`src/rtl/exe_muldiv_iter.sv`:
```
// -----------------------------------------------------------------------------
// exe_muldiv_iter
//   Multi-cycle RV32M execute unit that sits beside the single-cycle exe ALU.
//   It runs MUL/MULH/MULHSU/MULHU as radix-2 shift-add and DIV/DIVU/REM/REMU
//   as restoring division, one bit per cycle on operand magnitudes.
//   The sign is fixed up when the operation completes.
//   The pipeline is held through stallreq_o while the unit works.
//   The result is presented for exactly one cycle with valid_o.
//
//   Optional feature, selected by macro MULDIV_FAST_MUL_EN:
//     defined   -> MUL* ops use a single-cycle combinational multiplier
//                  (IDLE -> DONE, valid in cycle 1); DIV/REM stay iterative.
//     undefined -> every op is iterative (XLEN+1 cycles, shortcuts excepted).
//
// Ports
//   clk_i        clock, rising edge
//   rst_i        synchronous reset, active-high
//   start_i      M-extension instruction present in exe
//   flush_i      pipeline flush; aborts the current op, no writeback
//   funct3_i     000 MUL 001 MULH 010 MULHSU 011 MULHU
//                100 DIV 101 DIVU 110 REM 111 REMU
//   op1_i/op2_i  rs1 / rs2 values
//   reg_waddr_i  destination register rd
//   result_o     result, meaningful only while valid_o=1
//   reg_waddr_o  rd latched at start
//   valid_o      one-cycle result strobe
//   busy_o       unit not idle
//   stallreq_o   hold request to pipe_ctrl
// -----------------------------------------------------------------------------
module exe_muldiv_iter #(
    parameter int unsigned XLEN  = 32,
    parameter int unsigned CNT_W = 6
) (
    input  logic            clk_i,
    input  logic            rst_i,
    input  logic            start_i,
    input  logic            flush_i,
    input  logic [2:0]      funct3_i,
    input  logic [XLEN-1:0] op1_i,
    input  logic [XLEN-1:0] op2_i,
    input  logic [4:0]      reg_waddr_i,
    output logic [XLEN-1:0] result_o,
    output logic [4:0]      reg_waddr_o,
    output logic            valid_o,
    output logic            busy_o,
    output logic            stallreq_o
);

    localparam int unsigned     AW      = 2 * XLEN;
    localparam logic [XLEN-1:0] INT_MIN = {1'b1, {(XLEN-1){1'b0}}};

    typedef enum logic [1:0] {S_IDLE, S_CALC, S_DONE} state_e;

    state_e           state_q,  state_d;
    logic [2:0]       funct3_q, funct3_d;
    logic [4:0]       rd_q,     rd_d;
    logic [CNT_W-1:0] cnt_q,    cnt_d;
    logic [AW-1:0]    acc_q,    acc_d;     // {hi, lo}: product or {remainder, dividend/quotient}
    logic [XLEN-1:0]  opnd_q,   opnd_d;    // multiplicand or divisor magnitude
    logic             neg_q,    neg_d;     // final result must be negated
    logic [XLEN-1:0]  result_q, result_d;

    // ---------------- operand decode (IDLE) ----------------
    logic            op1_signed, op2_signed, s1, s2;
    logic [XLEN-1:0] op1_mag, op2_mag;
    logic            div_by_zero, div_ovf;
    logic [XLEN-1:0] short_res;

    assign op1_signed = funct3_i inside {3'b000, 3'b001, 3'b010, 3'b100, 3'b110};
    assign op2_signed = funct3_i inside {3'b000, 3'b001, 3'b100, 3'b110};
    assign s1         = op1_signed & op1_i[XLEN-1];
    assign s2         = op2_signed & op2_i[XLEN-1];
    assign op1_mag    = s1 ? -op1_i : op1_i;
    assign op2_mag    = s2 ? -op2_i : op2_i;

    // Cases with an architecturally fixed answer bypass the iteration.
    assign div_by_zero = funct3_i[2] && (op2_i == '0);
    assign div_ovf     = ((funct3_i == 3'b100) || (funct3_i == 3'b110)) &&
                         (op1_i == INT_MIN) && (op2_i == '1);
    assign short_res   = div_by_zero ? (funct3_i[1] ? op1_i : '1)
                                     : (funct3_i[1] ? '0    : op1_i);

`ifdef MULDIV_FAST_MUL_EN
    logic [AW-1:0]   fast_a, fast_b, fast_prod;
    logic [XLEN-1:0] fast_res;

    // Extending each operand to 2*XLEN makes one unsigned multiply serve all
    // four signedness combinations (result taken modulo 2^(2*XLEN)).
    assign fast_a    = {{XLEN{s1}}, op1_i};
    assign fast_b    = {{XLEN{s2}}, op2_i};
    assign fast_prod = fast_a * fast_b;
    assign fast_res  = (funct3_i[1:0] == 2'b00) ? fast_prod[XLEN-1:0] : fast_prod[AW-1:XLEN];
`endif

    // ---------------- one iteration (CALC) ----------------
    logic [XLEN-1:0] mul_addend, div_rem, div_sel, div_fix, final_res;
    logic [XLEN:0]   mul_sum, div_part;
    logic            div_fits;
    logic [AW-1:0]   mul_next, div_next, acc_step, prod_fix;

    // Multiply: add multiplicand into the high half when the current
    // multiplier bit (acc lsb) is set, then shift the whole accumulator right.
    assign mul_addend = acc_q[0] ? opnd_q : '0;
    assign mul_sum    = {1'b0, acc_q[AW-1:XLEN]} + {1'b0, mul_addend};
    assign mul_next   = {mul_sum, acc_q[XLEN-1:1]};

    // Restoring divide: partial remainder shifted left with the next dividend
    // bit; the difference fits XLEN bits whenever the divisor fits.
    assign div_part = acc_q[AW-1:XLEN-1];
    assign div_fits = div_part >= {1'b0, opnd_q};
    assign div_rem  = div_part[XLEN-1:0] - opnd_q;
    assign div_next = div_fits ? {div_rem,            acc_q[XLEN-2:0], 1'b1}
                               : {div_part[XLEN-1:0], acc_q[XLEN-2:0], 1'b0};

    assign acc_step  = funct3_q[2] ? div_next : mul_next;

    // Sign fix-up is computed from the final step so the registered result is
    // ready in the DONE cycle.
    assign prod_fix  = neg_q ? -acc_step : acc_step;
    assign div_sel   = funct3_q[1] ? acc_step[AW-1:XLEN] : acc_step[XLEN-1:0];
    assign div_fix   = neg_q ? -div_sel : div_sel;
    assign final_res = funct3_q[2]               ? div_fix :
                       (funct3_q[1:0] == 2'b00)  ? prod_fix[XLEN-1:0] :
                                                   prod_fix[AW-1:XLEN];

    // ---------------- next state ----------------
    always_comb begin
        // NOTE: every target gets a default first so no path can infer a latch.
        state_d  = state_q;
        funct3_d = funct3_q;
        rd_d     = rd_q;
        cnt_d    = cnt_q;
        acc_d    = acc_q;
        opnd_d   = opnd_q;
        neg_d    = neg_q;
        result_d = result_q;

        if (flush_i) begin
            state_d = S_IDLE;
        end else begin
            case (state_q)
                S_IDLE: begin
                    if (start_i) begin
                        funct3_d = funct3_i;
                        rd_d     = reg_waddr_i;
                        // Remainder follows the dividend; everything else is op1^op2.
                        neg_d    = (funct3_i == 3'b110) ? s1 : (s1 ^ s2);
                        cnt_d    = '0;
                        if (div_by_zero || div_ovf) begin
                            result_d = short_res;
                            state_d  = S_DONE;
                        end
`ifdef MULDIV_FAST_MUL_EN
                        else if (!funct3_i[2]) begin
                            result_d = fast_res;
                            state_d  = S_DONE;
                        end
`endif
                        else begin
                            state_d = S_CALC;
                            opnd_d  = funct3_i[2] ? op2_mag : op1_mag;
                            acc_d   = {{XLEN{1'b0}}, (funct3_i[2] ? op1_mag : op2_mag)};
                        end
                    end
                end
                S_CALC: begin
                    acc_d = acc_step;
                    cnt_d = cnt_q + CNT_W'(1);
                    if (cnt_q == CNT_W'(XLEN - 1)) begin
                        result_d = final_res;
                        state_d  = S_DONE;
                    end
                end
                S_DONE:  state_d = S_IDLE;
                default: state_d = S_IDLE;
            endcase
        end
    end

    // ---------------- state registers ----------------
    always_ff @(posedge clk_i) begin
        // NOTE: non-blocking assignments so every register samples pre-edge values.
        if (rst_i) begin
            state_q  <= S_IDLE;
            funct3_q <= '0;
            rd_q     <= '0;
            cnt_q    <= '0;
            acc_q    <= '0;
            opnd_q   <= '0;
            neg_q    <= 1'b0;
            result_q <= '0;
        end else begin
            state_q  <= state_d;
            funct3_q <= funct3_d;
            rd_q     <= rd_d;
            cnt_q    <= cnt_d;
            acc_q    <= acc_d;
            opnd_q   <= opnd_d;
            neg_q    <= neg_d;
            result_q <= result_d;
        end
    end

    // ---------------- outputs ----------------
    assign result_o    = result_q;
    assign reg_waddr_o = rd_q;
    assign valid_o     = (state_q == S_DONE) & ~flush_i;
    assign busy_o      = (state_q != S_IDLE);
    assign stallreq_o  = ((state_q == S_IDLE) & start_i & ~flush_i) | (state_q == S_CALC);

endmodule

```
`config.mk`:
```
export PLATFORM = asap7
export DESIGN_NAME = exe_muldiv_iter
export DESIGN_NICKNAME = d
export VERILOG_FILES = /design/src/rtl/exe_muldiv_iter.sv
export SDC_FILE = /design/constraint.sdc
export NUM_CORES = 1
export LEC_CHECK = 0
export ABC_AREA = 1
export BUFFER_PORTS_ARGS = -buffer_cell BUFx2_ASAP7_75t_R
export CAP_MARGIN = 5
export CORE_MARGIN = 1
export CORE_UTILIZATION = 35
export CORNER = BC
export DETAILED_ROUTE_END_ITERATION = 10
export REMOVE_ABC_BUFFERS = 1
export SETUP_SLACK_MARGIN = 2.0
export SKIP_CTS_REPAIR_TIMING = 1
export SYNTH_ARGS = -nofsm -noshare
export SYNTH_HDL_FRONTEND = slang
export SYNTH_SLANG_ARGS = --single-unit
```
`constraint.sdc`:
```
# times in ps, capacitances in fF
create_clock -name clk_i -period 900 [get_ports clk_i]
set_input_delay 0 -clock clk_i [delete_from_list [all_inputs] [get_ports clk_i]]
set_output_delay 0 -clock clk_i [all_outputs]
set_load 1 [all_outputs]
```
[Word level (Yosys, flattened, before mapping)]
Cells that the tools add are included.
Storage, ports and cells
  register bits: 145
  bits in latches: 0
  bits in writable memories: 0
  ROM bits: 0
  input port bits: 76
  output and inout bits: 40
  logic and storage cells: 87
  memories kept: 0
Operators by class
  add/subtract/negate cells: 7
  multiply operators: 0
  divide/modulo/power cells: 0
  magnitude comparators: 1
  equality and inequality tests: 13
  shift operators: 0
  mux-type cells: 29
  bitwise logic cells: 9
  reduce and logical (&&, ||, !) cells: 20
Operator list (number)
  $mux 32: 15
  $mux 64: 5
  $pmux 64 s2: 1
  $neg 32->32: 3
  $eq 32x32->1 const B: 2
  $neg 64->64: 1
  $pmux 32 s2: 1
  $add 32x32->33: 1
  $ge 33x32->1: 1
  $logic_not 32->1: 1
  $sub 32x32->32: 1
  $pmux 6 s2: 1
  $ne 2x2->1 const B: 4
  $reduce_and 4->1: 2
  $add 6x1->6 const B: 1
  $eq 3x3->1 const B: 2
  $eq 6x5->1 const B: 1
  $mux 2: 3
  $mux 6: 1
  $reduce_and 3->1: 2
  $and 1x1->1: 5
  $reduce_and 5->1: 1
  $reduce_bool 5->1: 1
  $logic_not 2->1: 2
  other kinds (16): 21

[Depth between registers and ports, before layout]
Gate-level depths: netlist of the first run.
  depth after elaboration: 9
  depth in mapped cells: 27
  depth with buffers taken out: 25

[Worst setup path before layout of the first run]
Ideal clock, no wire load.
  kind: register -> register
  from: reg acc_q[32]
  to: reg result_q[27], in the netlist result_o[27]
  setup time: 13.9 ps
  data arrival time: 413.4 ps
  required time: 886.1 ps
  slack: 472.7 ps
  cell stages (with the launch flop): 22
  path buffers: 0
  clock period less this slack: 427.3 ps
  path through: DFFHQNx1 -> INVx1 -> NAND2x1 -> FAx1 -> NAND2x1 -> OAI21x1 -> NAND3x1 -> AO21x1 -> AND3x1 -> AOI21x1 -> AOI21x1 -> INVx1 -> NAND2x1 -> NOR2x1 -> NAND2x2 -> NOR2x2 -> AOI21x1 -> NOR2x1 -> AND2x2 -> NOR2x1 -> OAI21x1 -> AOI21x1
On the way
  word-level cells in the longest chain between the ends: 9
  elaborated cells on any way between the ends: 14
  classes of those cells: add/sub (4); order compare (1); mux (9)
RTL lines
  start, declared: line 58  | logic [AW-1:0] acc_q, acc_d;
  start signal, assigned: line 188  | acc_q <= '0;
  start signal, assigned: line 197  | acc_q <= acc_d;
  $sub 32x32->32 or $ge 33x32->1 (tied branches): line 111, 110
  $mux 64: line 112  | assign div_next = div_fits ? {div_rem, acc_q[XLEN-2:0], 1'b1}
  $mux 64 *: line 115  | assign acc_step = funct3_q[2] ? div_next : mul_next;
  $neg 64->64 or $mux 32 (tied branches): line 119, 120
  $mux 64 or $neg 32->32 (tied branches): line 119, 121
  $mux 32 (on tied branches): line 123, 121
  $mux 32 *: line 122  | assign final_res = funct3_q[2] ? div_fix :
  $mux 32 *: line 169  | if (cnt_q == CNT_W'(XLEN - 1)) begin
  $pmux 32 s2 *: line 141  | case (state_q)
  end signal, assigned: line 200  | result_q <= result_d;
  end, declared: line 61  | logic [XLEN-1:0] result_q, result_d;
Every way passes the cells marked *; elsewhere a longest branch is shown, timed or not. The select of a mux whose other input is x is not followed.
A chain may end at the register's enable or synchronous reset.

[Worst setup path in the final report of the first run]
  from: reg acc_q[33]
  to: reg result_q[27], in the netlist result_o[27]
Same word-level chain as after synthesis.

==> results of run 1 <==
==> report_power, final <==
part           internal (W)  leakage, nW  switching, W
logic              0.000250          223      0.000348
registers          0.000260         23.8     0.0000198
clock network      0.000241         7.86      0.000127
==> state kept, by name, summed over array words and instances (netlist names) <==
name / cells
result_o: 32
cnt_q: 6
neg_q: 1
state_q: 2
reg_waddr_o: 5
funct3_q: 3
acc_q: 64
opnd_q: 32
==> stage by stage <==
step	total power, W	setup slack, ps	cells	area, sq um
final	0.001245	297.5	3797	372.9
after global routing	0.001278	275.5	3797	372.9
after CTS	0.001226	305.0	3649	362.1
after detailed placement	0.0008598	237.7	3617	354.1
after global placement	0.0008584	237.9	3617	354.1
after floorplan	0.0007925	-166.4	3198	335.7
==> synth_stat cells (all sizes together), types with 11 or more instances <==
| cell type | count |
|---|---|
| INV | 465 |
| NOR2 | 449 |
| NAND2 | 417 |
| AOI21 | 346 |
| OAI21 | 274 |
| AO21 | 264 |
| AND2 | 189 |
| XOR2 | 171 |
| BUF | 168 |
| OA21 | 149 |
| DFFHQN | 145 |
| AND3 | 70 |
| NAND3 | 41 |
| XNOR2 | 40 |
| OR2 | 35 |
| MAJ | 33 |
| NOR3 | 24 |
| OA211 | 19 |
| AND4 | 11 |
==> worst paths after layout <==
path / startpoint / to / slack, ps / cells after the start
setup / recovery: acc_q[33] / result_o[27] / 298 / 22
hold / removal: op1_i[25] / result_o[25] / 0.3 / 7
setup reg to reg: acc_q[33] / result_o[27] / 298 / 22
hold reg to reg: acc_q[14] / acc_q[14] / 40 / 1
==> worst max-delay path, stage by stage (launching register included) <==
cell                  delay, ps
DFFHQNx1_ASAP7_75t_R         61
INVx1_ASAP7_75t_R            39
NOR2x1_ASAP7_75t_R           19
AOI21x1_ASAP7_75t_R          20
AOI21x1_ASAP7_75t_R          13
OAI21x1_ASAP7_75t_R          18
NAND2x1_ASAP7_75t_R          10
AOI21x1_ASAP7_75t_R          13
NOR2x1_ASAP7_75t_R           95
NAND2x1_ASAP7_75t_R          36
AOI21x1_ASAP7_75t_R          31
AOI21x1_ASAP7_75t_R          26
NOR2x1_ASAP7_75t_R           17
NAND2x1_ASAP7_75t_R          18
NOR2x1_ASAP7_75t_R           21
INVx1_ASAP7_75t_R            17
NOR2x2_ASAP7_75t_R           15
AOI21x1_ASAP7_75t_R          22
NOR2x1_ASAP7_75t_R           18
AND2x2_ASAP7_75t_R           20
NOR2x1_ASAP7_75t_R            9
OAI21x1_ASAP7_75t_R           9
AOI21x1_ASAP7_75t_R          10
==> final cells by class <==
cell class / count / area, sq um / share of cell area, %
Clock buffer: 25 / 7.348 / 1.971
Clock inverter: 7 / 0.6415 / 0.1721
Inverter: 465 / 20.56 / 5.514
Multi-Input combinational cell: 2588 / 273.1 / 73.24
Sequential cell: 145 / 42.33 / 11.35
Tap cell: 291 / 8.486 / 2.276
Timing Repair Buffer: 276 / 20.43 / 5.478
==> kinds of logic (layout without fill, tap and decap cells) <==
| kind of cell | count (synthesis) | after routing | synth area share (%) |
|---|---|---|---|
| adder cells (fa/ha/maj) | 35 | 35 | 1.356 |
| buffers and inverters | 633 | 773 | 9.762 |
| flip-flops | 145 | 145 | 12.10 |
| XOR/XNOR | 211 | 211 | 9.716 |
| AND/OR/NAND/NOR | 1264 | 1264 | 33.64 |
| AO/OA/AOI/OAI | 1078 | 1078 | 33.42 |
==> routing by layer <==
layer  track usage, %  up-vias  wire length [microns]
M4              2.853      118                    956
M3              20.37     1555                   4744
M7                  0        -                      0
M6                  0        0                      2
M5              1.319        4                    146
M1                  -    11100                      -
M2              26.51    15990                   4239
==> impl_summary.log, run 1 <==
INFO  metric outcome = completed
INFO  metric layout.nets = 3571
INFO  metric synth_flop_cell = DFFHQNx1_ASAP7_75t_R
INFO  metric synth_area_leader_cell = DFFHQNx1_ASAP7_75t_R
INFO  metric floorplan.initialDensity = 35.37%
INFO  metric timing.final.max_slew_violations = 0
INFO  metric via_count_of_the_first_global_routing_pass = 24290
INFO  metric synthCells = 3366
INFO  metric cts_bufs_inserted = 17
INFO  metric place_hpwl = 8119 microns
INFO  metric detailedRoute.firstIterationViolations = 365
INFO  metric antenna-diode-count = 0
INFO  metric synth_top_area_share = 12.10%
INFO  metric grt_pass1_wl = 14430 microns
INFO  metric die-width = 33.59 microns
INFO  metric yosysSeqAreaShare = 12.10%
INFO  metric floorplan.io_pins = 116
INFO  metric die_height = 33.59 microns
INFO  metric leakagePower = 254.7 nW
INFO  metric max_cap_viol_count = 0
INFO  metric worst_hold_path_type = primary input to flop
INFO  metric root_buffer = BUFx8_ASAP7_75t_R
INFO  metric wirelength = 10090 microns
INFO  metric post-route-util = 37.75%
INFO  metric report.final.setup_viol = 0
INFO  metric grt_util_all_layers = 10.50%
INFO  metric max_freq = 1.660 GHz
INFO  metric area_growth = 6.732%
INFO  metric critPathMaxFanout = 29
INFO  metric synth-seq-cells = 145
INFO  metric postSynthAreaPerCell = 0.1038 sq um
INFO  metric drc = 0
INFO  metric critPathLaunchType = flop
INFO  metric die_area = 1128 sq um
INFO  metric globalRoute.totalOverflow = 0
INFO  metric leading_post_synthesis_cells_by_cell_area = DFFHQNx1_ASAP7_75t_R 12%, AOI21x1_ASAP7_75t_R 12%, NOR2x1_ASAP7_75t_R 11%, NAND2x1_ASAP7_75t_R 10%, OAI21x1_ASAP7_75t_R 9.1%
INFO  metric rsz0062_at_grt = false
INFO  metric layout.cells.most_common = INVx1_ASAP7_75t_R
INFO  metric vias_after_detailed_routing = 28760
INFO  metric worstPathRequired = 946 ps
INFO  metric cellPowerDensity = 3339 nW/um^2
INFO  metric layout-drive-gt1-share = 27.98%
INFO  metric hold_viol = 0
INFO  metric floorplan.core_area = 987.7 sq um
INFO  metric numPortBuffers = 115
INFO  metric mappedNetlistArea = 349.3 sq um
INFO  metric worst-slew-pin-transition = 271.8 ps
INFO  metric clk-insertion-delay-late = 71 ps
INFO  metric routedWlPerCell = 2.657 microns
INFO  metric final.min_clock_period = 602.5 ps
INFO  metric finalHoldWorstSlack = 0.3294 ps
INFO  metric final.setup_skew = 14.75 ps
INFO  metric yosys.cell_types.count = 41
INFO  metric cts_tree = built
INFO  metric placementRows = 116
INFO  metric drtPass1Iterations = 4
INFO  metric min_period_over_period = 66.94%
INFO  metric route.antenna.remaining_nets = 0
INFO  metric finalWeightedCongestion = 0.6328
INFO  metric cp_data_arrival_time = 648 ps
INFO  metric worst_setup_path_end_kind = flop
INFO  metric synth.yosys.warnings = 1
INFO  metric timing.slew.headroom = 15.07%
INFO  metric commonest_cells_after_routing_fill_and_taps_aside = 450 x INVx1_ASAP7_75t_R, 435 x NOR2x1_ASAP7_75t_R, 405 x NAND2x1_ASAP7_75t_R
INFO  metric clk_path_buf_depth = 2
INFO  metric cts.sink_count = 145
INFO  metric htreeDepth = 4
INFO  metric vias_per_cell = 7.575
INFO  metric fin_setup_tns = 0 ps
INFO  metric clk_transition_reported_paths = 11 ps
INFO  metric vdd_ir_drop_max = 2.223 mV
INFO  metric grt_start_max_net_pins = 76
INFO  metric fillCellCount = 5274
INFO  metric postSynth.asyncResetShare = 0%
INFO  metric criticalPathCategory = flop to flop
Power figures use the tool's default switching activity.
==> run 2, diff against run 1 <==
==> constraint.sdc (replaced) <==
# times in ps, capacitances in fF
create_clock -name clk_i -period 570 [get_ports clk_i]
set_input_delay 0 -clock clk_i [delete_from_list [all_inputs] [get_ports clk_i]]
set_output_delay 0 -clock clk_i [all_outputs]
set_load 1 [all_outputs]
==> run 2 against run 1 <==
Hold slack better by 1.5 ps. Sequential power up 57%. Global-route usage up 0.19 points. Via count up 0.66%. Non-clock buffer count up 44. Critical path depth down 1. Maximum frequency up 15%.
==> impl_summary.log, run 2 (synthesis results as in run 1) <==
INFO  metric timing.slew.headroom = 24.40%
INFO  metric final.min_clock_period = 525.9 ps
INFO  metric regMostFlops = acc_q
INFO  metric root_buffer = BUFx8_ASAP7_75t_R
INFO  metric antenna-diode-count = 0
INFO  metric cts_tree = built
INFO  metric largest_register_ff_count = 64
INFO  metric grt_start_max_net_pins = 68
INFO  metric grt_pass1_wl = 14590 microns
INFO  metric die_height = 33.59 microns
INFO  metric detailedRoute.firstIterationViolations = 390
INFO  metric report.power.total = 0.001916 W
INFO  metric outcome = completed
INFO  metric regToRegStartpoint = acc_q[53]
INFO  metric fillCellCount = 5118
INFO  metric regArea = 42.33 sq um
INFO  metric placementRows = 116
INFO  metric critPathLaunchType = flop
INFO  metric fin_setup_tns = 0 ps
INFO  metric leakagePower = 257.2 nW
INFO  metric postPlaceCellArea = 356.4 sq um
INFO  metric layout.cells.most_common = INVx1_ASAP7_75t_R
INFO  metric vdd_ir_drop_max = 3.566 mV
INFO  metric place_hpwl = 8312 microns
INFO  metric vias_per_cell = 7.538
INFO  metric max_cap_viol_count = 0
INFO  metric vias_after_detailed_routing = 28950
INFO  metric wirelength = 10340 microns
INFO  metric worst-slew-pin-transition = 241.9 ps
INFO  metric globalRoute.totalOverflow = 0
INFO  metric commonest_cells_after_routing_fill_and_taps_aside = 450 x INVx1_ASAP7_75t_R, 435 x NOR2x1_ASAP7_75t_R, 405 x NAND2x1_ASAP7_75t_R
INFO  metric worst_hold_path_type = primary input to flop
INFO  metric area_growth = 7.842%
INFO  metric critPathMaxFanout = 13
INFO  metric htreeDepth = 4
INFO  metric die-width = 33.59 microns
INFO  metric report.final.setup_viol = 0
INFO  metric worst_setup_path_end_kind = flop
INFO  metric numPortBuffers = 115
INFO  metric timing.final.max_slew_violations = 0
INFO  metric clk_path_buf_depth = 2
INFO  metric floorplan.core_area = 987.7 sq um
INFO  metric pre_cts_ws = 66.68 ps
INFO  metric min_period_over_period = 92.27%
INFO  metric drtPass1Iterations = 4
INFO  metric rsz0062_at_grt = false
INFO  metric cts_bufs_inserted = 17
INFO  metric hold_path.startpoint = op1_i[14]
INFO  metric clk_transition_reported_paths = 12 ps
INFO  metric criticalPathCategory = flop to flop
INFO  metric final.setup_skew = 17.11 ps
INFO  metric layout-drive-gt1-share = 28.87%
INFO  metric hold_viol = 0
INFO  metric cts.sink_count = 145
INFO  metric floorplan.initialDensity = 35.37%
INFO  metric setup.worst_path.start = acc_q[53]
INFO  metric layout.nets = 3615
INFO  metric drc = 0
INFO  metric cellPowerDensity = 5085 nW/um^2
INFO  metric multi_input_area = 273.1 sq um
INFO  metric cp_data_arrival_time = 578 ps
INFO  metric clk-insertion-delay-late = 71 ps
INFO  metric route.antenna.remaining_nets = 0
INFO  metric via_count_of_the_first_global_routing_pass = 24120
INFO  metric finalWeightedCongestion = 0.6227
INFO  metric postLayoutCellArea = 376.7 sq um
INFO  metric die_area = 1128 sq um
INFO  metric grt_util_all_layers = 10.69%
INFO  metric layout_setup_ws = 44.08 ps
INFO  metric worstPathRequired = 622 ps
INFO  metric max_freq = 1.901 GHz
INFO  metric routedWlPerCell = 2.691 microns
INFO  metric floorplan.io_pins = 116
==> run 2: path summary, 6_finish.rpt <==
kind,endpoint,slack (ps),cells after the start
worst max-delay path,result_o[24],44,21
worst min-delay path,result_o[14],2,7
worst max register to register,result_o[24],44,21
worst min register to register,acc_q[14],39,1
==> run 2: report_power, final <==
part / internal, W / switching [W] / total (W)
combinational: 0.000395 / 0.000554 / 0.000949
clock: 0.000297 / 0.000233 / 0.000530
sequential: 0.000409 / 0.0000274 / 0.000437
total: 0.00110 / 0.000815 / 0.00192
==> run 2: area by class of cell <==
type | instances | area share (%)
Clock inverter | 15 | 0.7508
Clock buffer | 17 | 1.409
Tap cell | 291 | 2.252
Inverter | 465 | 5.457
Sequential cell | 145 | 11.23
Timing Repair Buffer | 320 | 6.413
Multi-Input combinational cell | 2588 | 72.48
==> run 2: metal layers <==
metal | GRT usage [%] | wire (microns)
M7 | 0 | 0
M4 | 3.167 | 1055
M5 | 1.114 | 125
M2 | 26.79 | 4247
M3 | 20.85 | 4902
M6 | 0 | 3
==> run 2: critical path, cell delays in order, from the launching register on <==
cell	delay, ps
DFFHQNx1_ASAP7_75t_R	60
XOR2x1_ASAP7_75t_R	32
NOR2x1_ASAP7_75t_R	23
NAND2x1_ASAP7_75t_R	26
NOR2x1_ASAP7_75t_R	21
NAND2x1_ASAP7_75t_R	22
AOI21x1_ASAP7_75t_R	14
NOR2x1_ASAP7_75t_R	34
BUFx3_ASAP7_75t_R	37
NOR2x1_ASAP7_75t_R	17
OAI21x1_ASAP7_75t_R	34
AOI21x1_ASAP7_75t_R	21
INVx1_ASAP7_75t_R	25
NOR2x1_ASAP7_75t_R	20
INVx1_ASAP7_75t_R	16
NOR2x1_ASAP7_75t_R	12
NAND2x1_ASAP7_75t_R	12
OAI21x1_ASAP7_75t_R	14
XOR2x1_ASAP7_75t_R	23
NOR2x1_ASAP7_75t_R	10
OAI21x1_ASAP7_75t_R	10
AOI21x1_ASAP7_75t_R	10
==> run 2: per-stage QoR <==
step                hold WS (ps)  util (%)  instances
floorplan                 -5.266         -       3198
global placement           17.10     36.08       3641
detailed placement         17.30     36.08       3641
CTS                       -53.00     36.90       3673
global route              0.2055     38.14       3841
finish                     1.869     38.14       3841
